This design was run with a modified .lib file in place of the original IHP SG13G2 PDK's. Gate delays, capacitances and power were changed (see the excerpt below), so these are not the results of the original IHP SG13G2. The PDK's .lef, .gds and wire RC files are unchanged.

==> src/rtl/alarm_zone_sequencer.sv <==
`default_nettype none
// ============================================================================
// Module      : alarm_zone_sequencer
// Description : Arming and reporting controller for a multi-zone security
//               path. Sequences DISARMED -> EXIT_DELAY -> ARMED ->
//               ENTRY_DELAY -> ALARM with programmable timers and keypad
//               disarm-code checking. Tripped zones are latched and reported
//               one at a time over a valid/ready channel with round-robin
//               fairness.
// Ports       : clk, rst_n        clock, asynchronous active-low reset
//               arm_req          single-cycle arm request
//               code_valid       disarm_code is presented this cycle
//               disarm_code[7:0] keypad code
//               zone_trip[N-1:0] raw sensor trip (level)
//               zone_en[N-1:0]   per-zone enable
//               rpt_ready        report sink accepts
//               state[2:0]       current phase
//               armed, siren     registered status outputs
//               arm_fail         one-cycle pulse on a refused arm request
//               rpt_valid        report pending
//               rpt_zone         reported zone index
// Revision    : 1.0  initial release
// ============================================================================
module alarm_zone_sequencer #(
    parameter int unsigned NUM_ZONES   = 4,
    parameter int unsigned EXIT_DLY    = 16,
    parameter int unsigned ENTRY_DLY   = 8,
    parameter int unsigned SIREN_TIME  = 32,
    parameter logic [7:0]  DISARM_CODE = 8'hA5,
    parameter int unsigned MAX_BAD     = 3,
    localparam int unsigned ZONE_W     = $clog2(NUM_ZONES)
) (
    input  logic                 clk,
    input  logic                 rst_n,
    input  logic                 arm_req,
    input  logic                 code_valid,
    input  logic [7:0]           disarm_code,
    input  logic [NUM_ZONES-1:0] zone_trip,
    input  logic [NUM_ZONES-1:0] zone_en,
    input  logic                 rpt_ready,
    output logic [2:0]           state,
    output logic                 armed,
    output logic                 siren,
    output logic                 arm_fail,
    output logic                 rpt_valid,
    output logic [ZONE_W-1:0]    rpt_zone
);

    typedef enum logic [2:0] {
        ST_DISARMED    = 3'd0,
        ST_EXIT_DELAY  = 3'd1,
        ST_ARMED       = 3'd2,
        ST_ENTRY_DELAY = 3'd3,
        ST_ALARM       = 3'd4
    } state_t;

    localparam logic [7:0]        c_exit_load  = 8'(EXIT_DLY - 1);
    localparam logic [7:0]        c_entry_load = 8'(ENTRY_DLY - 1);
    localparam logic [7:0]        c_siren_load = 8'(SIREN_TIME - 1);
    localparam logic [2:0]        c_max_bad    = 3'(MAX_BAD);
    localparam logic [ZONE_W:0]   c_num_zones  = (ZONE_W + 1)'(NUM_ZONES);
    localparam logic [ZONE_W-1:0] c_last_zone  = ZONE_W'(NUM_ZONES - 1);

    state_t                state_q, state_d;
    logic [7:0]            timer_q, timer_d;
    logic [1:0]            bad_cnt_q, bad_cnt_d;
    logic [NUM_ZONES-1:0]  pending_q, pending_d;
    logic [ZONE_W-1:0]     rr_ptr_q, rr_ptr_d;
    logic                  rpt_valid_q, rpt_valid_d;
    logic [ZONE_W-1:0]     rpt_zone_q, rpt_zone_d;
    logic                  siren_q, siren_d;
    logic                  armed_q, armed_d;
    logic                  arm_fail_q, arm_fail_d;

    logic [NUM_ZONES-1:0]  w_trip;
    logic                  w_good;
    logic                  w_bad;
    logic                  w_active;
    logic [2:0]            w_bad_inc;
    logic                  w_bad_force;
    logic [ZONE_W-1:0]     w_sel;
    logic                  w_found;
    logic [ZONE_W:0]       w_cand;

    assign w_trip      = zone_trip & zone_en;
    assign w_good      = code_valid && (disarm_code == DISARM_CODE);
    assign w_bad       = code_valid && !w_good;
    assign w_active    = (state_q != ST_DISARMED);
    assign w_bad_inc   = {1'b0, bad_cnt_q} + 3'd1;
    // The wrong code that would bring the count to MAX_BAD forces ALARM.
    assign w_bad_force = w_active && w_bad && (w_bad_inc == c_max_bad);

    // ------------------------------------------------------------------
    // Phase sequencer
    // ------------------------------------------------------------------
    always_comb begin
        state_d    = state_q;
        timer_d    = timer_q;
        bad_cnt_d  = bad_cnt_q;
        arm_fail_d = 1'b0;

        if (state_q == ST_DISARMED) begin
            bad_cnt_d = 2'd0;
            if (arm_req) begin
                if (w_trip == '0) begin
                    state_d = ST_EXIT_DELAY;
                    timer_d = c_exit_load;
                end else begin
                    arm_fail_d = 1'b1;
                end
            end
        end else if (w_good) begin
            state_d   = ST_DISARMED;
            timer_d   = 8'd0;
            bad_cnt_d = 2'd0;
        end else if (w_bad_force) begin
            // Also taken from ALARM itself, which reloads the siren timer.
            state_d   = ST_ALARM;
            timer_d   = c_siren_load;
            bad_cnt_d = 2'd0;
        end else begin
            if (w_bad) begin
                bad_cnt_d = w_bad_inc[1:0];
            end
            case (state_q)
                ST_EXIT_DELAY: begin
                    if (timer_q == 8'd0) state_d = ST_ARMED;
                    else                 timer_d = timer_q - 8'd1;
                end
                ST_ARMED: begin
                    if (w_trip != '0) begin
                        state_d = ST_ENTRY_DELAY;
                        timer_d = c_entry_load;
                    end
                end
                ST_ENTRY_DELAY: begin
                    if (timer_q == 8'd0) begin
                        state_d = ST_ALARM;
                        timer_d = c_siren_load;
                    end else begin
                        timer_d = timer_q - 8'd1;
                    end
                end
                ST_ALARM: begin
                    if (timer_q == 8'd0) state_d = ST_ARMED;
                    else                 timer_d = timer_q - 8'd1;
                end
                default: begin
                    state_d = ST_DISARMED;
                    timer_d = 8'd0;
                end
            endcase
        end

        // Status outputs are registered from the next phase so they change
        // on the same edge as the phase itself.
        armed_d = (state_d == ST_ARMED) || (state_d == ST_ENTRY_DELAY) ||
                  (state_d == ST_ALARM);
        siren_d = (state_d == ST_ALARM);
    end

    // ------------------------------------------------------------------
    // Round-robin search: first pending zone at or above rr_ptr, wrapping.
    // ------------------------------------------------------------------
    always_comb begin
        w_sel   = '0;
        w_found = 1'b0;
        w_cand  = '0;
        for (int i = 0; i < NUM_ZONES; i++) begin
            w_cand = {1'b0, rr_ptr_q} + (ZONE_W + 1)'(i);
            if (w_cand >= c_num_zones) begin
                w_cand = w_cand - c_num_zones;
            end
            if (!w_found && pending_q[w_cand[ZONE_W-1:0]]) begin
                w_found = 1'b1;
                w_sel   = w_cand[ZONE_W-1:0];
            end
        end
    end

    // ------------------------------------------------------------------
    // Pending latch and report channel
    // ------------------------------------------------------------------
    always_comb begin
        pending_d   = pending_q;
        rr_ptr_d    = rr_ptr_q;
        rpt_valid_d = rpt_valid_q;
        rpt_zone_d  = rpt_zone_q;

        if (w_active && w_good) begin
            // Disarm is the only way a report is withdrawn without handshake.
            pending_d   = '0;
            rr_ptr_d    = '0;
            rpt_valid_d = 1'b0;
        end else begin
            if (rpt_valid_q && rpt_ready) begin
                pending_d[rpt_zone_q] = 1'b0;
                rr_ptr_d    = (rpt_zone_q == c_last_zone) ? '0 : rpt_zone_q + ZONE_W'(1);
                rpt_valid_d = 1'b0;
            end else if (!rpt_valid_q && w_found) begin
                rpt_valid_d = 1'b1;
                rpt_zone_d  = w_sel;
            end
            // Applied after the handshake clear so a re-trip on that cycle wins.
            if ((state_q == ST_ARMED) || (state_q == ST_ENTRY_DELAY) ||
                (state_q == ST_ALARM)) begin
                pending_d = pending_d | w_trip;
            end
        end
    end

    always_ff @(posedge clk or negedge rst_n) begin
        if (!rst_n) begin
            state_q     <= ST_DISARMED;
            timer_q     <= 8'd0;
            bad_cnt_q   <= 2'd0;
            pending_q   <= '0;
            rr_ptr_q    <= '0;
            rpt_valid_q <= 1'b0;
            rpt_zone_q  <= '0;
            siren_q     <= 1'b0;
            armed_q     <= 1'b0;
            arm_fail_q  <= 1'b0;
        end else begin
            state_q     <= state_d;
            timer_q     <= timer_d;
            bad_cnt_q   <= bad_cnt_d;
            pending_q   <= pending_d;
            rr_ptr_q    <= rr_ptr_d;
            rpt_valid_q <= rpt_valid_d;
            rpt_zone_q  <= rpt_zone_d;
            siren_q     <= siren_d;
            armed_q     <= armed_d;
            arm_fail_q  <= arm_fail_d;
        end
    end

    assign state     = state_q;
    assign armed     = armed_q;
    assign siren     = siren_q;
    assign arm_fail  = arm_fail_q;
    assign rpt_valid = rpt_valid_q;
    assign rpt_zone  = rpt_zone_q;

endmodule
`default_nettype wire

==> config.mk <==
export PLATFORM = ihp-sg13g2
export DESIGN_NAME = alarm_zone_sequencer
export DESIGN_NICKNAME = d
export VERILOG_FILES = /design/src/rtl/alarm_zone_sequencer.sv
export SDC_FILE = /design/constraint.sdc
export NUM_CORES = 1
export LEC_CHECK = 0
export ABC_AREA = 1
export BUFFER_PORTS_ARGS = -buffer_cell sg13g2_buf_1
export CORE_UTILIZATION = 27
export DETAILED_ROUTE_END_ITERATION = 8
export GPL_ROUTABILITY_DRIVEN = 0
export LIB_FILES = /design/modified/sg13g2_stdcell_typ_1p20V_25C.lib
export MAX_ROUTING_LAYER = Metal4
export PLACE_DENSITY = 0.52
export REMOVE_ABC_BUFFERS = 1
export SETUP_SLACK_MARGIN = 0.02
export SLEW_MARGIN = 10
export SYNTH_ARGS = -nofsm -noshare
export SYNTH_HDL_FRONTEND = slang
export SYNTH_SLANG_ARGS = --single-unit
==> constraint.sdc <==
create_clock -name clk -period 1.53 [get_ports clk]
set_input_delay 0.2295 -clock clk [delete_from_list [all_inputs] [get_ports clk]]
set_output_delay 0.2295 -clock clk [all_outputs]
set_load 0.1 [all_outputs]
==> ihp-sg13g2_excerpts/config.mk <==
# Some lines of ihp-sg13g2/config.mk
# The design's config.mk overrides what is set with ?=.
export DONT_USE_CELLS += \
sg13g2_lgcp_1 \
sg13g2_sighold \
sg13g2_slgcp_1 \
sg13g2_dfrbp_2
export CORE_MARGIN ?= 17.5
export PLACE_DENSITY ?= 0.65
export MIN_ROUTING_LAYER    ?= Metal2
export MAX_ROUTING_LAYER    ?= Metal5
==> ihp-sg13g2_excerpts/tech.lef <==
# Some lines of ihp-sg13g2/lef/sg13g2_tech.lef
LAYER Metal1
  TYPE ROUTING ;
  DIRECTION HORIZONTAL ;
  PITCH 0.42 ;
  WIDTH 0.16 ;
END Metal1
LAYER Metal2
  TYPE ROUTING ;
  DIRECTION VERTICAL ;
  PITCH 0.48 ;
  WIDTH 0.20 ;
END Metal2
LAYER Metal3
  TYPE ROUTING ;
  DIRECTION HORIZONTAL ;
  PITCH 0.42 ;
  WIDTH 0.20 ;
END Metal3
LAYER Metal4
  TYPE ROUTING ;
  DIRECTION VERTICAL ;
  PITCH 0.48 ;
  WIDTH 0.20 ;
END Metal4
LAYER Metal5
  TYPE ROUTING ;
  DIRECTION HORIZONTAL ;
  PITCH 0.42 ;
  WIDTH 0.20 ;
END Metal5
# Some lines of ihp-sg13g2/lef/sg13g2_stdcell.lef
SITE CoreSite
  CLASS CORE ;
  SIZE 0.48 BY 3.78 ;
END CoreSite
==> ihp-sg13g2_excerpts/setRC.tcl <==
# Some lines of ihp-sg13g2/setRC.tcl
# Resistance in kohm and capacitance in pF, per um of wire. Final timing uses extracted values instead.
set_layer_rc -layer Metal2 -resistance 2.53519E-03 -capacitance 1.69121E-04
set_layer_rc -layer Metal3 -resistance 1.54329E-03 -capacitance 1.82832E-04
set_layer_rc -layer Metal4 -resistance 6.31424E-04 -capacitance 1.66454E-04
set_layer_rc -layer Metal5 -resistance 6.84051E-04 -capacitance 8.57431E-05
set_wire_rc -signal -resistance 2.07259E-03 -capacitance 1.73072E-04
set_wire_rc -clock -resistance 2.48603E-03 -capacitance 1.44812E-04
==> ihp-sg13g2_excerpts/modified/cells.lib <==
/* modified .lib: these are not the original PDK's values */
/* An excerpt, not the whole library; the values are the modified ones that the flow read. It holds,
   for a selection of cell families, the type with the most instances after synthesis (run 1). Some
   cells of the worst setup path after layout (run 1) are included. Delay tables are given for some
   arcs of that path, cut to the rows and columns near its slews and loads. Further tables are
   examples, with their first few index points only. Other cells, attributes and tables are omitted.
   */
/* /design/modified/sg13g2_stdcell_typ_1p20V_25C.lib (modified) */
library (sg13g2_stdcell_typ_1p20V_25C) {
  delay_model : table_lookup;
  capacitive_load_unit (1,pf);
  leakage_power_unit : "1pW";
  time_unit : "1ns";
  voltage_unit : "1V";
  input_threshold_pct_fall : 50;
  input_threshold_pct_rise : 50;
  nom_voltage : 1.2;
  output_threshold_pct_fall : 50;
  output_threshold_pct_rise : 50;
  slew_lower_threshold_pct_fall : 20;
  slew_lower_threshold_pct_rise : 20;
  slew_upper_threshold_pct_fall : 80;
  slew_upper_threshold_pct_rise : 80;
  power_lut_template (POWER_7x7ds1) {
    variable_1 : input_transition_time;
    variable_2 : total_output_net_capacitance;
  }
  lu_table_template (TIMING_DELAY_7x7ds1) {
    variable_1 : input_net_transition;
    variable_2 : total_output_net_capacitance;
  }
  power_lut_template (passive_POWER_7x1ds1) {
    variable_1 : input_transition_time;
  }
  cell (sg13g2_a21oi_1) {
    area : 9.072;
    cell_leakage_power : 130.504;
    pin (Y) {
      direction : "output";
      function : "!((A1*A2)+B1)";
      timing () {
        related_pin : "A1";
        timing_sense : negative_unate;
        timing_type : combinational;
        cell_rise (TIMING_DELAY_7x7ds1) {
          index_1 ("0.0186, 0.0966, 0.174");
          index_2 ("0.001, 0.0234");
          values ( \
            "0.0417501, 0.159046", \
            "0.0646565, 0.187934", \
            "0.0771956, 0.212222" \
          );
        }
      }
      internal_power () {
        related_pin : "B1";
        rise_power (POWER_7x7ds1) {
          index_1 ("0.0186, 0.0966, 0.174");
          index_2 ("0.001, 0.0234, 0.039");
          values ( \
            "0.00222683, 0.00267113, 0.00263014", \
            "0.0021678, 0.00242401, 0.0024717", \
            "0.00232072, 0.002348, 0.00240708" \
          );
        }
      }
    }
    pin (A1) {
      direction : "input";
      capacitance : 0.00352629;
      rise_capacitance : 0.00349353;
      fall_capacitance : 0.00355905;
    }
    pin (A2) {
      direction : "input";
      capacitance : 0.0035679;
      rise_capacitance : 0.00362211;
      fall_capacitance : 0.0035137;
    }
    pin (B1) {
      direction : "input";
      capacitance : 0.0033676;
      rise_capacitance : 0.0034501;
      fall_capacitance : 0.00328511;
    }
  }
  cell (sg13g2_and3_1) {
    area : 12.7008;
    cell_leakage_power : 140.796;
    pin (X) {
      direction : "output";
      function : "(A*B*C)";
      timing () {
        related_pin : "A";
        timing_sense : positive_unate;
        timing_type : combinational;
        cell_rise (TIMING_DELAY_7x7ds1) {
          index_1 ("0.0186, 0.0966, 0.174");
          index_2 ("0.001, 0.0234, 0.039");
          values ( \
            "0.106082, 0.195299, 0.247176", \
            "0.143606, 0.233425, 0.285641", \
            "0.170922, 0.262552, 0.314794" \
          );
        }
      }
    }
    pin (A) {
      direction : "input";
      capacitance : 0.00202858;
      rise_capacitance : 0.00202288;
      fall_capacitance : 0.00203426;
    }
    pin (B) {
      direction : "input";
      capacitance : 0.00201153;
      rise_capacitance : 0.00204522;
      fall_capacitance : 0.00197783;
    }
    pin (C) {
      direction : "input";
      capacitance : 0.00201798;
      rise_capacitance : 0.00206129;
      fall_capacitance : 0.00197468;
    }
  }
  cell (sg13g2_buf_1) {
    area : 7.2576;
    cell_leakage_power : 119.142;
    pin (X) {
      direction : "output";
      function : "A";
      timing () {
        related_pin : "A";
        timing_sense : positive_unate;
        timing_type : combinational;
        cell_rise (TIMING_DELAY_7x7ds1) {
          index_1 ("0.0966, 0.174");
          index_2 ("0.001, 0.0234");
          values ( \
            "0.124461, 0.223842", \
            "0.155682, 0.256168" \
          );
        }
      }
    }
    pin (A) {
      direction : "input";
      capacitance : 0.00183335;
      rise_capacitance : 0.00185711;
      fall_capacitance : 0.00180958;
    }
  }
  cell (sg13g2_dfrbpq_1) {
    area : 48.9888;
    cell_leakage_power : 704.512;
    pin (Q) {
      direction : "output";
      function : "IQ";
      timing () {
        related_pin : "CLK";
        timing_sense : non_unate;
        timing_type : rising_edge;
        cell_fall (TIMING_DELAY_7x7ds1) {
          index_1 ("0.0186, 0.0966");
          index_2 ("0.001, 0.0234");
          values ( \
            "0.143485, 0.19448", \
            "0.178461, 0.229573" \
          );
        }
      }
    }
    pin (CLK) {
      direction : "input";
      capacitance : 0.00224344;
      rise_capacitance : 0.00240517;
      fall_capacitance : 0.00205475;
      internal_power () {
        rise_power (passive_POWER_7x1ds1) {
          index_1 ("0.0186, 0.0966, 0.174");
          values ( \
            "0.00839557, 0.00810198, 0.00812204" \
          );
        }
      }
    }
    pin (D) {
      direction : "input";
      capacitance : 0.00114989;
      rise_capacitance : 0.00114172;
      fall_capacitance : 0.00115807;
    }
    pin (RESET_B) {
      direction : "input";
      capacitance : 0.00412019;
      rise_capacitance : 0.00412824;
      fall_capacitance : 0.00411349;
    }
    ff (IQ,IQN) {
      clear : "RESET_B'";
      clocked_on : "CLK";
      next_state : "D";
    }
  }
  cell (sg13g2_inv_1) {
    area : 5.4432;
    cell_leakage_power : 104.585;
    pin (Y) {
      direction : "output";
      function : "!(A)";
      timing () {
        related_pin : "A";
        timing_sense : negative_unate;
        timing_type : combinational;
        cell_rise (TIMING_DELAY_7x7ds1) {
          index_1 ("0.0186, 0.0966, 0.174");
          index_2 ("0.001, 0.0234, 0.039");
          values ( \
            "0.0246776, 0.101876, 0.153764", \
            "0.0478001, 0.152855, 0.20681", \
            "0.0593512, 0.193236, 0.253484" \
          );
        }
      }
    }
    pin (A) {
      direction : "input";
      capacitance : 0.00229396;
      rise_capacitance : 0.00233536;
      fall_capacitance : 0.00225257;
    }
  }
  cell (sg13g2_nand2_1) {
    area : 7.2576;
    cell_leakage_power : 101.557;
    pin (Y) {
      direction : "output";
      function : "!(A*B)";
    }
    pin (A) {
      direction : "input";
      capacitance : 0.00343426;
      rise_capacitance : 0.00348389;
      fall_capacitance : 0.00338462;
    }
    pin (B) {
      direction : "input";
      capacitance : 0.00354396;
      rise_capacitance : 0.00368428;
      fall_capacitance : 0.00340364;
    }
  }
  cell (sg13g2_nand3_1) {
    area : 9.072;
    pin (Y) {
      direction : "output";
      function : "!(A*B*C)";
      timing () {
        related_pin : "A";
        timing_sense : negative_unate;
        timing_type : combinational;
        cell_fall (TIMING_DELAY_7x7ds1) {
          index_1 ("0.0966, 0.174, 0.3294");
          index_2 ("0.001, 0.0234");
          values ( \
            "0.0805279, 0.251814", \
            "0.0993345, 0.292702", \
            "0.125449, 0.361" \
          );
        }
      }
    }
    pin (A) {
      direction : "input";
      capacitance : 0.00342693;
      rise_capacitance : 0.00346973;
      fall_capacitance : 0.00338412;
    }
    pin (B) {
      direction : "input";
      capacitance : 0.00358129;
      rise_capacitance : 0.00370674;
      fall_capacitance : 0.00345584;
    }
    pin (C) {
      direction : "input";
      capacitance : 0.00354521;
      rise_capacitance : 0.0036893;
      fall_capacitance : 0.00340113;
    }
  }
  cell (sg13g2_nor2_1) {
    area : 7.2576;
    cell_leakage_power : 117.751;
    pin (Y) {
      direction : "output";
      function : "!(A+B)";
      internal_power () {
        related_pin : "B";
        rise_power (POWER_7x7ds1) {
          index_1 ("0.0186, 0.0966, 0.174");
          index_2 ("0.001, 0.0234, 0.039");
          values ( \
            "0.00197527, 0.00234472, 0.00234694", \
            "0.0019015, 0.00212074, 0.00215215", \
            "0.00203776, 0.00210118, 0.00211801" \
          );
        }
      }
    }
    pin (A) {
      direction : "input";
      capacitance : 0.00246295;
      rise_capacitance : 0.00243987;
      fall_capacitance : 0.00248604;
    }
    pin (B) {
      direction : "input";
      capacitance : 0.00236444;
      rise_capacitance : 0.00242414;
      fall_capacitance : 0.00230473;
    }
  }
  cell (sg13g2_nor4_2) {
    area : 21.7728;
    pin (Y) {
      direction : "output";
      function : "!(A+B+C+D)";
      timing () {
        related_pin : "D";
        timing_sense : negative_unate;
        timing_type : combinational;
        cell_rise (TIMING_DELAY_7x7ds1) {
          index_1 ("0.0966, 0.174");
          index_2 ("0.001, 0.0468, 0.078");
          values ( \
            "0.0839411, 0.354565, 0.534427", \
            "0.101278, 0.381051, 0.560739" \
          );
        }
      }
    }
    pin (A) {
      direction : "input";
      capacitance : 0.00466469;
      rise_capacitance : 0.0046108;
      fall_capacitance : 0.00471857;
    }
    pin (B) {
      direction : "input";
      capacitance : 0.0046309;
      rise_capacitance : 0.00461685;
      fall_capacitance : 0.00464495;
    }
    pin (C) {
      direction : "input";
      capacitance : 0.00459437;
      rise_capacitance : 0.00461712;
      fall_capacitance : 0.00457162;
    }
    pin (D) {
      direction : "input";
      capacitance : 0.00448252;
      rise_capacitance : 0.00463213;
      fall_capacitance : 0.0043329;
    }
  }
  cell (sg13g2_o21ai_1) {
    area : 9.072;
    cell_leakage_power : 141.837;
    pin (Y) {
      direction : "output";
      function : "!((A1+A2)*B1)";
      timing () {
        related_pin : "A1";
        timing_sense : negative_unate;
        timing_type : combinational;
        cell_rise (TIMING_DELAY_7x7ds1) {
          index_1 ("0.0186, 0.0966, 0.174");
          index_2 ("0.001, 0.0234, 0.039");
          values ( \
            "0.0681783, 0.2281, 0.337604", \
            "0.0972553, 0.261153, 0.370945", \
            "0.116162, 0.28944, 0.399635" \
          );
        }
      }
    }
    pin (A1) {
      direction : "input";
      capacitance : 0.00367499;
      rise_capacitance : 0.00377596;
      fall_capacitance : 0.00357402;
    }
    pin (A2) {
      direction : "input";
      capacitance : 0.00364125;
      rise_capacitance : 0.00384502;
      fall_capacitance : 0.00343749;
    }
    pin (B1) {
      direction : "input";
      capacitance : 0.0034985;
      rise_capacitance : 0.00359659;
      fall_capacitance : 0.00340041;
    }
  }
  cell (sg13g2_or2_1) {
    area : 9.072;
    cell_leakage_power : 134.427;
    pin (X) {
      direction : "output";
      function : "(A+B)";
      timing () {
        related_pin : "A";
        timing_sense : positive_unate;
        timing_type : combinational;
        cell_rise (TIMING_DELAY_7x7ds1) {
          index_1 ("0.0186, 0.0966");
          index_2 ("0.001, 0.0234, 0.039");
          values ( \
            "0.0450934, 0.0978728, 0.132619", \
            "0.0748243, 0.128022, 0.162811" \
          );
        }
      }
    }
    pin (A) {
      direction : "input";
      capacitance : 0.00293781;
      rise_capacitance : 0.00292657;
      fall_capacitance : 0.00294905;
    }
    pin (B) {
      direction : "input";
      capacitance : 0.00273357;
      rise_capacitance : 0.00279526;
      fall_capacitance : 0.00267187;
    }
  }
  cell (sg13g2_xnor2_1) {
    area : 14.5152;
    cell_leakage_power : 192.819;
    pin (Y) {
      direction : "output";
      function : "!(A^B)";
      timing () {
        related_pin : "A";
        timing_sense : non_unate;
        timing_type : combinational;
        cell_rise (TIMING_DELAY_7x7ds1) {
          index_1 ("0.0186, 0.0966, 0.174");
          index_2 ("0.001, 0.0234, 0.039");
          values ( \
            "0.0549401, 0.188279, 0.27911", \
            "0.0827572, 0.220769, 0.311968", \
            "0.100038, 0.248831, 0.340817" \
          );
        }
      }
    }
    pin (A) {
      direction : "input";
      capacitance : 0.00657749;
      rise_capacitance : 0.00661633;
      fall_capacitance : 0.00653866;
    }
    pin (B) {
      direction : "input";
      capacitance : 0.00595332;
      rise_capacitance : 0.00597824;
      fall_capacitance : 0.0059284;
    }
  }
}
The following results are with the modified .lib, not the original.
Word level (Yosys, flattened, before mapping)
Index checks and enable logic that the tools add are counted.
W data, S select, Z words.
{"block": "word_totals", "regBits": 25, "out_inout_bits": 9, "elab_cells": 138}
{"block": "classes", "add_sub_neg": 10, "order_cmp": 10, "eq_ne": 14, "mux": 57, "n_bitwise": 6, "reduce_logical": 31}
{"operator": "$mux W8", "count": 8}
{"operator": "$mux W2", "count": 15}
{"operator": "$mux W3", "count": 8}
{"operator": "$pmux W8 S3", "count": 1}
{"operator": "$mux W4", "count": 4}
{"operator": "$eq A3 B2 Y1 const B", "count": 5}
{"operator": "$lt A2 B3 Y1 const B", "count": 5}
{"operator": "$mux W1", "count": 15}
{"operator": "$logic_and A1 B1 Y1", "count": 11}
{"operator": "$ne A5 B5 Y1 const B", "count": 2}
{"operator": "$ge A3 B3 Y1 const B", "count": 3}
{"operator": "$pmux W3 S3", "count": 1}
{"operator": "$and A4 B4 Y4", "count": 2}
{"operator": "$bmux W1 S2", "count": 4}
{"operator": "$eq A8 B8 Y1 const B", "count": 1}
{"operator": "$logic_not A8 Y1", "count": 1}
{"operator": "$reduce_bool A4 Y1", "count": 2}
{"operator": "$sub A2 B1 Y2 const B", "count": 4}
{"operator": "$sub A8 B1 Y8 const B", "count": 1}
{"operator": "$add A2 B1 Y3 const B", "count": 2}
{"operator": "$add A2 B2 Y3 const B", "count": 2}
{"operator": "$eq A3 B3 Y1 const B", "count": 2}
{"operator": "$reduce_bool A3 Y1", "count": 2}
{"operator": "$logic_not A1 Y1", "count": 5}
{"operator": "18 further kinds", "count": 22}

Longest topological paths before layout
Gate-level depths: netlist (run 1).
{"block": "depth", "depth_word": 18, "ltp_mapped": 13}

Least setup slack after synthesis (run 1)
OpenSTA, ideal clock, no wires.
{"block": "synth_timing", "path_kind": "reg-to-reg", "from": "register state_q[1] (netlist: state[1])", "to": "register timer_q[5]", "setup_ns": 0.110, "arrival_time_ns": 1.432, "required_time_ns": 1.420, "slack_ns": -0.012, "stages_incl_launch_ff": 12, "n_path_buf": 1, "synth_period_minus_slack_ns": 1.542, "cell_sequence": "dfrbpq_1 inv_2 nand2_1 inv_2 nor2_1 nor2_2 nand2_1 nor3_2 nor2_2 buf_8 nor2b_1 nor2_2"}
{"block": "synth_between", "elab_chain_cells": 6, "elab_cells_between_ends": 18, "cone_classes": "8 x eq/ne; 4 x mux; 6 x reduce/logical"}
{"item": "start: declaration", "line": "64", "source": "state_t state_q, state_d;"}
{"item": "start signal: assignment", "line": "225", "source": "state_q <= state_d;"}
{"item": "$eq A3 B3 Y1 (tied with other cells)", "line": "125", "source": "case (state_q)"}
{"item": "$reduce_or A2 Y1 (no source line) / $logic_and A1 B1 Y1 (equally long branches)"}
{"item": "$pmux W8 S3 / $logic_and A1 B1 Y1 (equally long branches)", "line": "125, 91"}
{"item": "$mux W8", "line": "116", "source": "end else if (w_bad_force) begin"}
{"item": "$mux W8", "line": "112", "source": "end else if (w_good) begin"}
{"item": "$mux W8", "line": "102", "source": "if (state_q == ST_DISARMED) begin"}
{"item": "end signal: assignment", "line": "226", "source": "timer_q <= timer_d;"}
{"item": "end: declaration", "line": "65", "source": "logic [7:0] timer_q, timer_d;"}
Parallel ways exist; a longest one is shown, timed or not.
A chain may end at the register's enable or synchronous reset.

Final worst setup path (run 1)
{"block": "layout_timing", "from": "register timer_q[0]", "to": "register timer_q[7]"}
{"block": "layout_between", "elab_chain_cells": 6, "elab_cells_between_ends": 10, "cone_classes": "1 x add/sub; 1 x eq/ne; 6 x mux; 2 x reduce/logical"}
{"item": "$sub A8 B1 Y8 / $logic_not A8 Y1 (equally long branches)"}
{"item": "$mux W8, on equally long branches", "line": "137, 127, 145"}
{"item": "$pmux W8 S3", "line": "125"}
{"item": "$mux W8", "line": "116"}
{"item": "$mux W8", "line": "112"}
{"item": "$mux W8", "line": "102"}
Parallel ways exist; a longest one is shown, timed or not. The select of a mux whose other input is x is not followed.

The excerpt's cells in the synthesized netlist (run 1)
{"cell": "nor2_1", "count": 48, "total_area_um2": 348.4}
{"cell": "inv_1", "count": 34, "total_area_um2": 185.1}
{"cell": "dfrbpq_1", "count": 24, "total_area_um2": 1175.7}
{"cell": "nand2_1", "count": 24, "total_area_um2": 174.2}
{"cell": "a21oi_1", "count": 22, "total_area_um2": 199.6}
{"cell": "nand3_1", "count": 6, "total_area_um2": 54.4}
{"cell": "o21ai_1", "count": 6, "total_area_um2": 54.4}
{"cell": "xnor2_1", "count": 4, "total_area_um2": 58.1}
{"cell": "or2_1", "count": 3, "total_area_um2": 27.2}
{"cell": "buf_1", "count": 3, "total_area_um2": 21.8}
{"cell": "nor4_2", "count": 1, "total_area_um2": 21.8}
{"cell": "and3_1", "count": 1, "total_area_um2": 12.7}
{"cell": "types not in the excerpt (13)", "count": 64, "total_area_um2": 631.1}
{"cell": "total", "count": 240, "total_area_um2": 2964.4}

Slew, load and delay along the final worst setup path (run 1)
With extracted wires. A load is pins plus wire; the timer also models wire resistance, so a delay can differ from the table's value at that load.
{"block": "layout_path_start", "path_kind": "reg-to-reg", "launch_clk_at_ns": 0.2830}
{"cell": "dfrbpq_1", "pins": "CLK -> Q", "edges": "rise -> fall", "wire_delay_in_ns": 0.0000, "in_slew_ns": 0.0582, "fanout": 4, "output_load_pF": 0.0183, "cell_delay_ns": 0.2005, "t_out_ns": 0.4834}
{"cell": "nor2_2", "pins": "A -> Y", "edges": "fall -> rise", "wire_delay_in_ns": 0.0002, "in_slew_ns": 0.0594, "fanout": 5, "output_load_pF": 0.0225, "cell_delay_ns": 0.1158, "t_out_ns": 0.5994}
{"cell": "nand3_1", "pins": "A -> Y", "edges": "rise -> fall", "wire_delay_in_ns": 0.0002, "in_slew_ns": 0.1068, "fanout": 2, "output_load_pF": 0.0105, "cell_delay_ns": 0.1566, "t_out_ns": 0.7561}
{"cell": "nor4_2", "pins": "D -> Y", "edges": "fall -> rise", "wire_delay_in_ns": 0.0001, "in_slew_ns": 0.1350, "fanout": 2, "output_load_pF": 0.0114, "cell_delay_ns": 0.1550, "t_out_ns": 0.9112}
{"cell": "buf_1", "pins": "A -> X", "edges": "rise -> rise", "wire_delay_in_ns": 0.0001, "in_slew_ns": 0.1574, "fanout": 4, "output_load_pF": 0.0167, "cell_delay_ns": 0.2194, "t_out_ns": 1.1307}
{"cell": "nand3_1", "pins": "A -> Y", "edges": "rise -> fall", "wire_delay_in_ns": 0.0001, "in_slew_ns": 0.1169, "fanout": 3, "output_load_pF": 0.0133, "cell_delay_ns": 0.1824, "t_out_ns": 1.3132}
{"cell": "nor3_1", "pins": "A -> Y", "edges": "fall -> rise", "wire_delay_in_ns": 0.0001, "in_slew_ns": 0.1616, "fanout": 1, "output_load_pF": 0.0043, "cell_delay_ns": 0.1413, "t_out_ns": 1.4546}
{"cell": "nor2_1", "pins": "B -> Y", "edges": "rise -> fall", "wire_delay_in_ns": 0.0000, "in_slew_ns": 0.0964, "fanout": 1, "output_load_pF": 0.0048, "cell_delay_ns": 0.0546, "t_out_ns": 1.5092}
{"cell": "nor2_2", "pins": "B -> Y", "edges": "fall -> rise", "wire_delay_in_ns": 0.0000, "in_slew_ns": 0.0351, "fanout": 1, "output_load_pF": 0.0027, "cell_delay_ns": 0.0396, "t_out_ns": 1.5488}
{"block": "layout_capture", "arrival_time_ns": 1.5488, "required_time_ns": 1.7184, "slack_ns": 0.1696}

The following results are with the modified .lib, not the original.
==> summary.md, run 1 <==
| Metric | Value |
|---|---|
| YS warnings | `1` |
| Clock Latency Late Sink | `0.29 ns` |
| Max-fanout violation count | `0` |
| Ranking of synthesized cells by area | `dfrbpq_1, nor2_1, a21oi_1, inv_1, nand2_1` |
| CP Max Fanout | `5` |
| Vias in the first global route | `between 1500 and 2000` |
| Routed wire length | `5.526 mm` |
| Leakage power | `0.4148 uW` |
| Initial drt markers | `64` |
| Clock buffer count from CTS | `5` |
| Endpoint class of the critical path | `flop` |
| Dpl ws | `0.04362 ns` |
| Max-slew violations | `0` |
| Most numerous cell in the Yosys netlist | `nor2_1` |
| Clk buf depth | `2` |
| Seq/Total Area, Yosys | `39.66%` |
| Routed Antenna Nets | `0` |
| IO Pins | `30` |
| Std cell rows | `27` |
| Worst hold path class | `in -> reg` |
| Post-layout min period | `1.360 ns` |
| CP arrival | `between 1.5 and 2 ns` |
| Hpwl dp | `4.708 mm` |
| Mapped cell area | `0.002965 mm2` |
| Pwr Density | `846.6 mW/mm2` |
| DRC | `0` |
| Routed vias/inst | `roughly 5.3` |
| Resized cells post-CTS | `0` |
| Die W | `roughly 140 um` |
| Port bufs | `29` |
| # setup viols final | `0` |
| Fin. Hold Viols | `0` |
| Worst rel slew slack | `about three quarters` |
| Post-CTS Setup Inserts | `0` |
| Fin cells | `roughly 290` |
| Total vias in the final route | `1505` |
| Count of nets after finishing | `just over 300` |
| Area added between synthesis and finish | `11.69%` |
| Final period utilization | `88.92%` |
| GRT Residual Overflow | `0` |
| Share of the synthesized area in the top cell type | `39.66%` |
| Clock sinks | `24` |
| Root buffer cell | `buf_4` |
| Final Skew | `0.007444 ns` |
| CP startpoint kind | `flop` |
| VDD IR max | `0.008478 V` |
| Cell taking the most area after synthesis | `dfrbpq_1` |
| First-pass DRT Iterations | `4` |
| Syn avg cell area | `12.35 um2` |
| Max H-tree Level | `2` |
| Synth Instances | `240` |
| Vert. Die Dim | `139.8 um` |
| CTS tree | `built` |
| Max cap viols | `0` |
| Fmax achieved | `735.1 MHz` |
| Largest net degree at the start of global routing | `9` |
| GRT Total Usage | `5.813%` |
| Initial antenna violation count | `0` |
| Hold-fix buffers at CTS | `0` |
| Status | `complete, no violations` |
| Ratio of cells with drive above 1 in the final layout | `6.667%` |
| WS Path Type | `reg -> reg` |
| WL/cell | `about 19 um` |
| Ant. Diodes | `0` |
| Initial Utilization | `27.89%` |
| Worst-path clk slew | `~0.07 ns` |
| Total Die Area | `~0.02 mm2` |
| RSZ-0062 raised after global routing | `false` |
| Core Region | `0.01063 mm2` |
| Fillers | `748` |
| Most frequent cells after synthesis | `nor2_1, inv_1, dfrbpq_1, nand2_1, a21oi_1` |
| Worst Max-Slew Pin Slew | `0.6443 ns` |
| # Taps | `0` |
| Hold WS | `around 0.22 ns` |
| Crit path required time | `roughly 1.7 ns` |
| First-pass GRT wire length | `9.324 mm` |
| Unique masters post-synth | `25` |
| Synth Register Bits | `24` |
| Placed cells | `280` |
| TNS Setup | `0 ns` |
| Core utilization of the finished layout | `a little under a third` |
| Worst setup margin | `0.1696 ns` |
| Top_reg_cell synth | `dfrbpq_1` |
[report_power, final]
part	internal, uW	switching [uW]
Combinational	474	1010
Sequential	942	144
Clock	118	113
[sequential cells by signal, indices dropped and copies added, names as in the netlist]
name	cells
arm_fail	1
armed	1
bad_cnt_q	2
pending_q	4
rpt_valid	1
rpt_zone	2
rr_ptr_q	2
siren	1
state	2
timer_q	8
[placed cells by master (no fill, tap or decap)]
| master | synthesis | final |
|---|---|---|
| a22oi_1 | 8 | 8 |
| nor2_2 | 7 | 7 |
| and2_1 | 1 | 1 |
| buf_1 | 3 | 44 |
| nand2_1 | 24 | 24 |
| inv_1 | 34 | 34 |
| nor2_1 | 48 | 48 |
| nand3b_1 | 1 | 1 |
| nor3_1 | 16 | 16 |
| nand2b_1 | 3 | 3 |
| nand2_2 | 1 | 1 |
| nor4_1 | 1 | 1 |
| nor2b_1 | 19 | 19 |
| and3_1 | 1 | 1 |
| xnor2_1 | 4 | 4 |
| or2_1 | 3 | 3 |
| nand4_1 | 1 | 1 |
| buf_4 | 0 | 5 |
| inv_2 | 4 | 4 |
| o21ai_1 | 6 | 6 |
| dfrbpq_1 | 24 | 24 |
| a21oi_1 | 22 | 22 |
| nor4_2 | 1 | 1 |
| nand3_1 | 6 | 6 |
| nor3_2 | 1 | 1 |
[layer usage]
| layer | part of all wire, % | track usage, % | wire length [um] |
|---|---|---|---|
| Metal2 | 56 | 10.33 | 3072 |
| Metal4 | 0.81 | 0 | 45 |
| Metal3 | 44 | 6.797 | 2407 |
| Metal5 | 0 | - | 0 |
[per-stage QoR]
stage	instance area [um2]	power, uW
floorplan	2919	2246
global placement	3239	2601
detailed placement	3239	2602
CTS	3311	2840
global route	3311	3069
finish	3311	2803
[path summary, 6_finish.rpt]
path,start,end,slack [ns],depth (start not counted)
hold / removal,zone_en[2],pending_q[2],0.22,5
setup / recovery,timer_q[0],timer_q[7],0.17,8
setup reg to reg,timer_q[0],timer_q[7],0.17,8
max in group asynchronous,rst_n,rpt_valid,0.86,2
hold reg to reg,timer_q[7],timer_q[7],0.29,2
min in group asynchronous,rst_n,timer_q[6],0.31,1
[area by class of cell]
type                    instances  area (um2)  area share (%)
clock buffers                   5       72.58           2.192
inverters                      38       214.1           6.466
multi-input cells             174        1530           46.19
flip-flops and latches         24        1176           35.51
repair buffers                 44       319.3           9.644
[cell families after synthesis]
family                    after synthesis  share of synthesized area (%)
xor gates and xnor gates                4                          1.959
DFF                                    24                          39.66
buffers and inverters                  42                          8.752
AOI/OAI and AO/OA                      36                          11.50
and+or+nand+nor                       134                          38.13
[critical path: stages (launching register included)]
cell and delay [ns]:
dfrbpq_1 0.20, nor2_2 0.12, nand3_1 0.16, nor4_2 0.15, buf_1 0.22, nand3_1 0.18
nor3_1 0.14, nor2_1 0.05, nor2_2 0.04
No activity file was read; power rests on OpenSTA's default activity.
==> run 2: changes to the inputs <==
Settings changed: ABC_AREA 1 to default, PLACE_DENSITY 0.52 to 0.53.
The following results are with the modified .lib, not the original.
==> run 2 against run 1 <==
Via count is 14% lower; utilization is 0.38 points higher; synthesized cell count is 28% lower; setup slack better by 0.00092 ns; maximum frequency hardly changed; clock skew is 0.0011 ns lower; first-iteration DRC count is 14% higher; register-to-register slack hardly changed; final cell count is 23% lower; die area is 9.9% lower; power is 15% lower; critical endpoint is now timer_q[4]; largest power group is now registers.
==> summary.md, run 2 <==
| Metric | Value |
|---|---|
| Status | `complete, no violations` |
| Biggest regs | `timer_q (8), pending_q (4)` |
| Std cell rows | `25` |
| Post-CTS Setup Inserts | `0` |
| Routed Antenna Nets | `0` |
| GRT Total Usage | `5.367%` |
| Ranking of synthesized cells by area | `dfrbpq_1, a21oi_1, o21ai_1, nor2_1, nor3_1` |
| CP Max Fanout | `6` |
| Die W | `approximately 130 um` |
| Endpoint class of the critical path | `flop` |
| Total vias in the final route | `1295` |
| Crit path required time | `around 1.7 ns` |
| Commonest non-fill, non-tap cell in the layout | `buf_1` |
| RSZ-0062 raised after global routing | `false` |
| Metal4 wire len | `59 um` |
| Most frequent cells after synthesis | `dfrbpq_1, a21oi_1, nor2_1, o21ai_1` |
| Worst Max-Slew Pin Slew | `0.6388 ns` |
| Fillers | `approximately 630` |
| Largest net degree at the start of global routing | `9` |
| Synth Instances | `174` |
| Root buffer cell | `buf_4` |
| Vert. Die Dim | `approximately 130 um` |
| Clock sinks | `24` |
| Vias in the first global route | `1308` |
| Initial drt markers | `73` |
| Final Skew | `0.006367 ns` |
| Routed vias/inst | `roughly 6` |
| Hpwl dp | `3.874 mm` |
| CP startpoint kind | `flop` |
| Largest register FFs | `8` |
| R2R Setup Slk | `0.17 ns` |
| Leakage power | `0.3587 uW` |
| Initial Utilization | `28.00%` |
| Setup crit end | `timer_q[4]` |
| Hold-fix buffers at CTS | `0` |
| Unique masters post-synth | `29` |
| Dpl ws | `-0.06388 ns` |
| Worst hold path class | `in -> reg` |
| Ant. Diodes | `0` |
| Max-fanout violation count | `0` |
| Fmax achieved | `735.6 MHz` |
| Synth Register Bits | `24` |
| # setup viols final | `0` |
| Worst reg2reg path depth | `7` |
| Worst rel slew slack | `74.52%` |
| Routed wire length | `between 4 and 5 mm` |
| Max-slew violations | `0` |
| WS Path Type | `reg -> reg` |
| Clock buffer count from CTS | `5` |
| Max H-tree Level | `2` |
| Final period utilization | `88.86%` |
| GRT Residual Overflow | `0` |
| Worst R2R End | `timer_q[4]` |
| WL/cell | `21.55 um` |
| Clock Latency Late Sink | `0.29 ns` |
| Pwr Density | `about 820 mW/mm2` |
| DRC | `0` |
| DRT Metal2 WL | `2.674 mm` |
| Core Region | `0.009208 mm2` |
| Total Die Area | `0.01761 mm2` |
| Register area | `0.001176 mm2` |
| Count of nets after finishing | `243` |
| Worst-path clk slew | `0.07 ns` |
| Post-layout min period | `between 1 and 1.5 ns` |
| Resized cells post-CTS | `0` |
| Mapped cell area | `roughly 0.0026 mm2` |
| TNS Setup | `0 ns` |
| VDD IR max | `0.008653 V` |
| Seq/Total Area, Yosys | `45.60%` |
| IO Pins | `30` |
| Placed cells | `~220` |
| First-pass DRT Iterations | `4` |
| Initial antenna violation count | `0` |
| Crit path from | `timer_q[4]` |
| Core utilization of the finished layout | `between 30% and 40%` |
| CTS tree | `built` |
| Fin. Hold Viols | `0` |
| # Taps | `0` |
| Clk buf depth | `2` |
| First-pass GRT wire length | `7.819 mm` |
| Port bufs | `29` |
| Top_reg_cell synth | `dfrbpq_1` |
| Multi-input logic area | `0.001234 mm2` |
| Cell taking the most area after synthesis | `dfrbpq_1` |
| RR Startpoint | `timer_q[4]` |
| Commonest non-fill, non-tap cells in the layout | `buf_1, dfrbpq_1, a21oi_1, nor2_1, o21ai_1` |
| Max cap viols | `0` |
| Syn avg cell area | `14.82 um2` |
| Share of the synthesized area in the top cell type | `45.60%` |
| Tot Pwr | `2385 uW` |
| CP arrival | `between 1.5 and 2 ns` |
| Fin cells | `220` |
| YS warnings | `1` |
| Area added between synthesis and finish | `12.60%` |
| Biggest register | `timer_q` |
| Worst setup margin | `0.1705 ns` |
| Most numerous cell in the Yosys netlist | `dfrbpq_1` |
| Ratio of cells with drive above 1 in the final layout | `about 5.5%` |
| Routed wl Metal3 | `2.006 mm` |
run 2: changes by cell type after synthesis, moves of 3 or more:
cell | previous run | this run
nand3_1 | 6 | 11
a22oi_1 | 8 | 3
nor3_1 | 16 | 12
buf_4 | 0 | 5
nand4_1 | 1 | 4
nor2_1 | 48 | 19
o21ai_1 | 6 | 19
inv_1 | 34 | 12
nor2_2 | 7 | 0
nor2b_1 | 19 | 4
nand2_1 | 24 | 10
inv_2 | 4 | 0
run 2: stage by stage:
stage,cell area [um2],hold WS (ns)
floorplan,2475,0.2443
global placement,2830,0.2587
detailed placement,2830,0.2615
CTS,2903,0.1420
global route,2903,0.1231
finish,2903,0.1504
run 2: worst max-delay path, cell delays in order (launching register included):
cell	delay (ns)
dfrbpq_1	0.19
nor4_1	0.20
and2_1	0.21
nand4_1	0.15
nand3_1	0.10
buf_1	0.23
o21ai_1	0.11
o21ai_1	0.05
run 2: final cells by class:
cell class,count,area share (%)
multi-input combinational,131,42.50
sequential,24,40.50
timing repair buffer,48,12.25
clock buffer,5,2.500
inverter,12,2.250
run 2: cells by family (layout without fill, tap and decap cells):
logic type | after synthesis | after routing | share of synthesized area (%)
flip-flops | 24 | 24 | 45.60
multiplexers | 1 | 1 | 0.7038
AO/OA/AOI/OAI | 46 | 46 | 16.96
XOR/XNOR | 3 | 3 | 1.689
buffers and inverters | 19 | 65 | 6.545
AND/OR/NAND/NOR | 81 | 81 | 28.50
run 2: worst min-delay path by stage:
stage	start	cells past startpoint	slack (ns)	endpoint
detailed placement	timer_q[7]	1	0.26	timer_q[7]
floorplan	timer_q[7]	1	0.24	timer_q[7]
finish	arm_req	2	0.15	arm_fail
global placement	timer_q[7]	1	0.26	timer_q[7]
CTS	arm_req	2	0.14	arm_fail
global route	arm_req	2	0.12	arm_fail
run 2: metal layers:
metal   vias to the layer above  GRT usage [%]  part of all wire (%)
Metal1                      722              -                     -
Metal2                      554          9.904                    56
Metal3                       19          5.995                    42
Metal4                        0              0                   1.2
Metal5                        -              -                     0
run 2: power breakdown:
group / internal, uW / switching [uW] / total (uW)
clock network: 118 / 113 / 231
registers: 908 / 169 / 1080
logic: 330 / 747 / 1080
==> run 3: changes to the inputs <==
Settings changed: CELL_PAD_IN_SITES_DETAIL_PLACEMENT from default to 2, CELL_PAD_IN_SITES_GLOBAL_PLACEMENT from default to 2, PLACE_DENSITY 0.53 to 0.72.
The following results are with the modified .lib, not the original.
==> run 3 against run 2 <==
Sequential power about the same; first-iteration DRC count decreased by 45%; critical path depth decreased by 6; clock skew decreased by 0.0043 ns.
==> summary.md, run 3 (synthesis results as in run 2) <==
| Metric | Value |
|---|---|
| Status | `complete, no violations` |
| Final period utilization | `between 80 and 90%` |
| Cell breakdown of the critical path | `buf_1` |
| Leakage power | `0.3517 uW` |
| Post-layout min period | `1.337 ns` |
| Clock sinks | `24` |
| Top Family by Delay on Critical Path | `buffers and inverters` |
| Std cell rows | `25` |
| Hold-fix buffers at CTS | `0` |
| Routed vias/inst | `6.091` |
| DRC | `0` |
| Hpwl dp | `4.515 mm` |
| Largest register FFs | `8` |
| Worst hold path class | `in -> reg` |
| Vias in the first global route | `between 1500 and 2000` |
| Fmax achieved | `747.8 MHz` |
| Fillers | `approximately 680` |
| First-pass GRT wire length | `between 9 and 10 mm` |
| Max cap viols | `0` |
| Ant. Diodes | `0` |
| # setup viols final | `0` |
| Tot Pwr | `2429 uW` |
| Core Region | `0.009208 mm2` |
| First-pass DRT Iterations | `4` |
| Total vias in the final route | `1334` |
| Clock buffer count from CTS | `5` |
| Fin. Hold Viols | `0` |
| Clk buf depth | `2` |
| RSZ-0062 raised after global routing | `false` |
| GRT Total Usage | `roughly 6.5%` |
| Ratio of cells with drive above 1 in the final layout | `roughly 6.4%` |
| Total Die Area | `about 0.018 mm2` |
| Commonest non-fill, non-tap cells in the layout | `buf_1, dfrbpq_1, a21oi_1, nor2_1, o21ai_1` |
| # Taps | `0` |
| Initial Utilization | `between 20% and 30%` |
| CP arrival | `1.11 ns` |
| Crit path required time | `1.30 ns` |
| Vert. Die Dim | `132.7 um` |
| CP Max Fanout | `6` |
| Critical path's slowest cell | `buf_1` |
| Worst Max-Slew Pin Slew | `0.6331 ns` |
| Count of nets after finishing | `242` |
| Initial antenna violation count | `0` |
| Biggest register | `timer_q` |
| GRT Residual Overflow | `0` |
| Root buffer cell | `buf_4` |
| Post-CTS Setup Inserts | `0` |
| Worst-path clk slew | `approximately 0.06 ns` |
| Max-fanout violation count | `0` |
| Final Skew | `0.002090 ns` |
| WS Path Type | `reg -> out` |
| Hold WS | `0.1510 ns` |
| Endpoint class of the critical path | `output pin` |
| CP peak stage delay | `0.57 ns` |
| Max-slew violations | `0` |
| Max H-tree Level | `2` |
| Initial drt markers | `40` |
| Routed wire length | `5.491 mm` |
| Worst rel slew slack | `74.75%` |
| Biggest regs | `timer_q (8), pending_q (4)` |
| Routed Antenna Nets | `0` |
| Area added between synthesis and finish | `12.46%` |
| Placed cell area | `0.002820 mm2` |
| Largest net degree at the start of global routing | `9` |
| Post-route cell area | `0.002899 mm2` |
| VDD IR max | `0.008549 V` |
| Port bufs | `29` |
| WL/cell | `between 20 and 30 um` |
| Commonest non-fill, non-tap cell in the layout | `buf_1` |
| IO Pins | `30` |
| Die W | `132.7 um` |
| CTS tree | `built` |
| CP startpoint kind | `flop` |
| WP buf/inv | `1` |
| Pwr Density | `837.8 mW/mm2` |
| Clock Latency Late Sink | `around 0.29 ns` |
-- run 3: power breakdown --
part	switching (uW)	total, uW	internal, uW
Clock	115	234	118
Combinational	770	1110	337
Sequential	180	1090	908
-- run 3: layout make-up --
class | instances | area (um2) | share of cell area [%]
clock buffers | 5 | 72.58 | 2.503
inverters | 12 | 65.32 | 2.253
multi-input cells | 131 | 1236 | 42.62
flip-flops and latches | 24 | 1176 | 40.55
repair buffers | 47 | 350.2 | 12.08
-- run 3: final timing paths --
| check | endpoint | slack (ns) | cells past startpoint | startpoint |
|---|---|---|---|---|
| setup / recovery | rpt_zone[1] | 0.19 | 1 | rpt_zone[1] |
| hold / removal | arm_fail | 0.15 | 2 | arm_req |
| setup reg to reg | timer_q[4] | 0.22 | 7 | timer_q[4] |
| hold reg to reg | timer_q[7] | 0.28 | 1 | timer_q[7] |
| max in group asynchronous | state[1] | 0.83 | 2 | rst_n |
| min in group asynchronous | rr_ptr_q[0] | 0.34 | 1 | rst_n |
-- run 3: per-stage QoR --
step	utilization [%]	std cells	setup slack, ns	TNS (ns)
2_1_floorplan	-	167	-0.4496	-3.312
3_3_place_gp	30.62	214	0.03673	0
3_5_place_dp	30.62	214	-0.04737	-0.2140
4_1_cts	31.45	219	0.1667	0
5_1_grt	31.49	219	0.02850	0
6_report	31.49	219	0.1927	0
-- run 3: metal layers --
layer | wire length, um | up-vias | global-route usage, %
Metal1 | - | 717 | -
Metal2 | 3035 | 609 | 11.88
Metal3 | 2432 | 8 | 7.388
Metal4 | 23 | 0 | 0
Metal5 | 0 | - | -
-- run 3: what timing repair did --
| item | 4_1_cts | 5_1_grt |
|---|---|---|
| resized for setup | 2 | 2 |
| cloned | 0 | 0 |
| setup endpoints to repair | 2 | 4 |
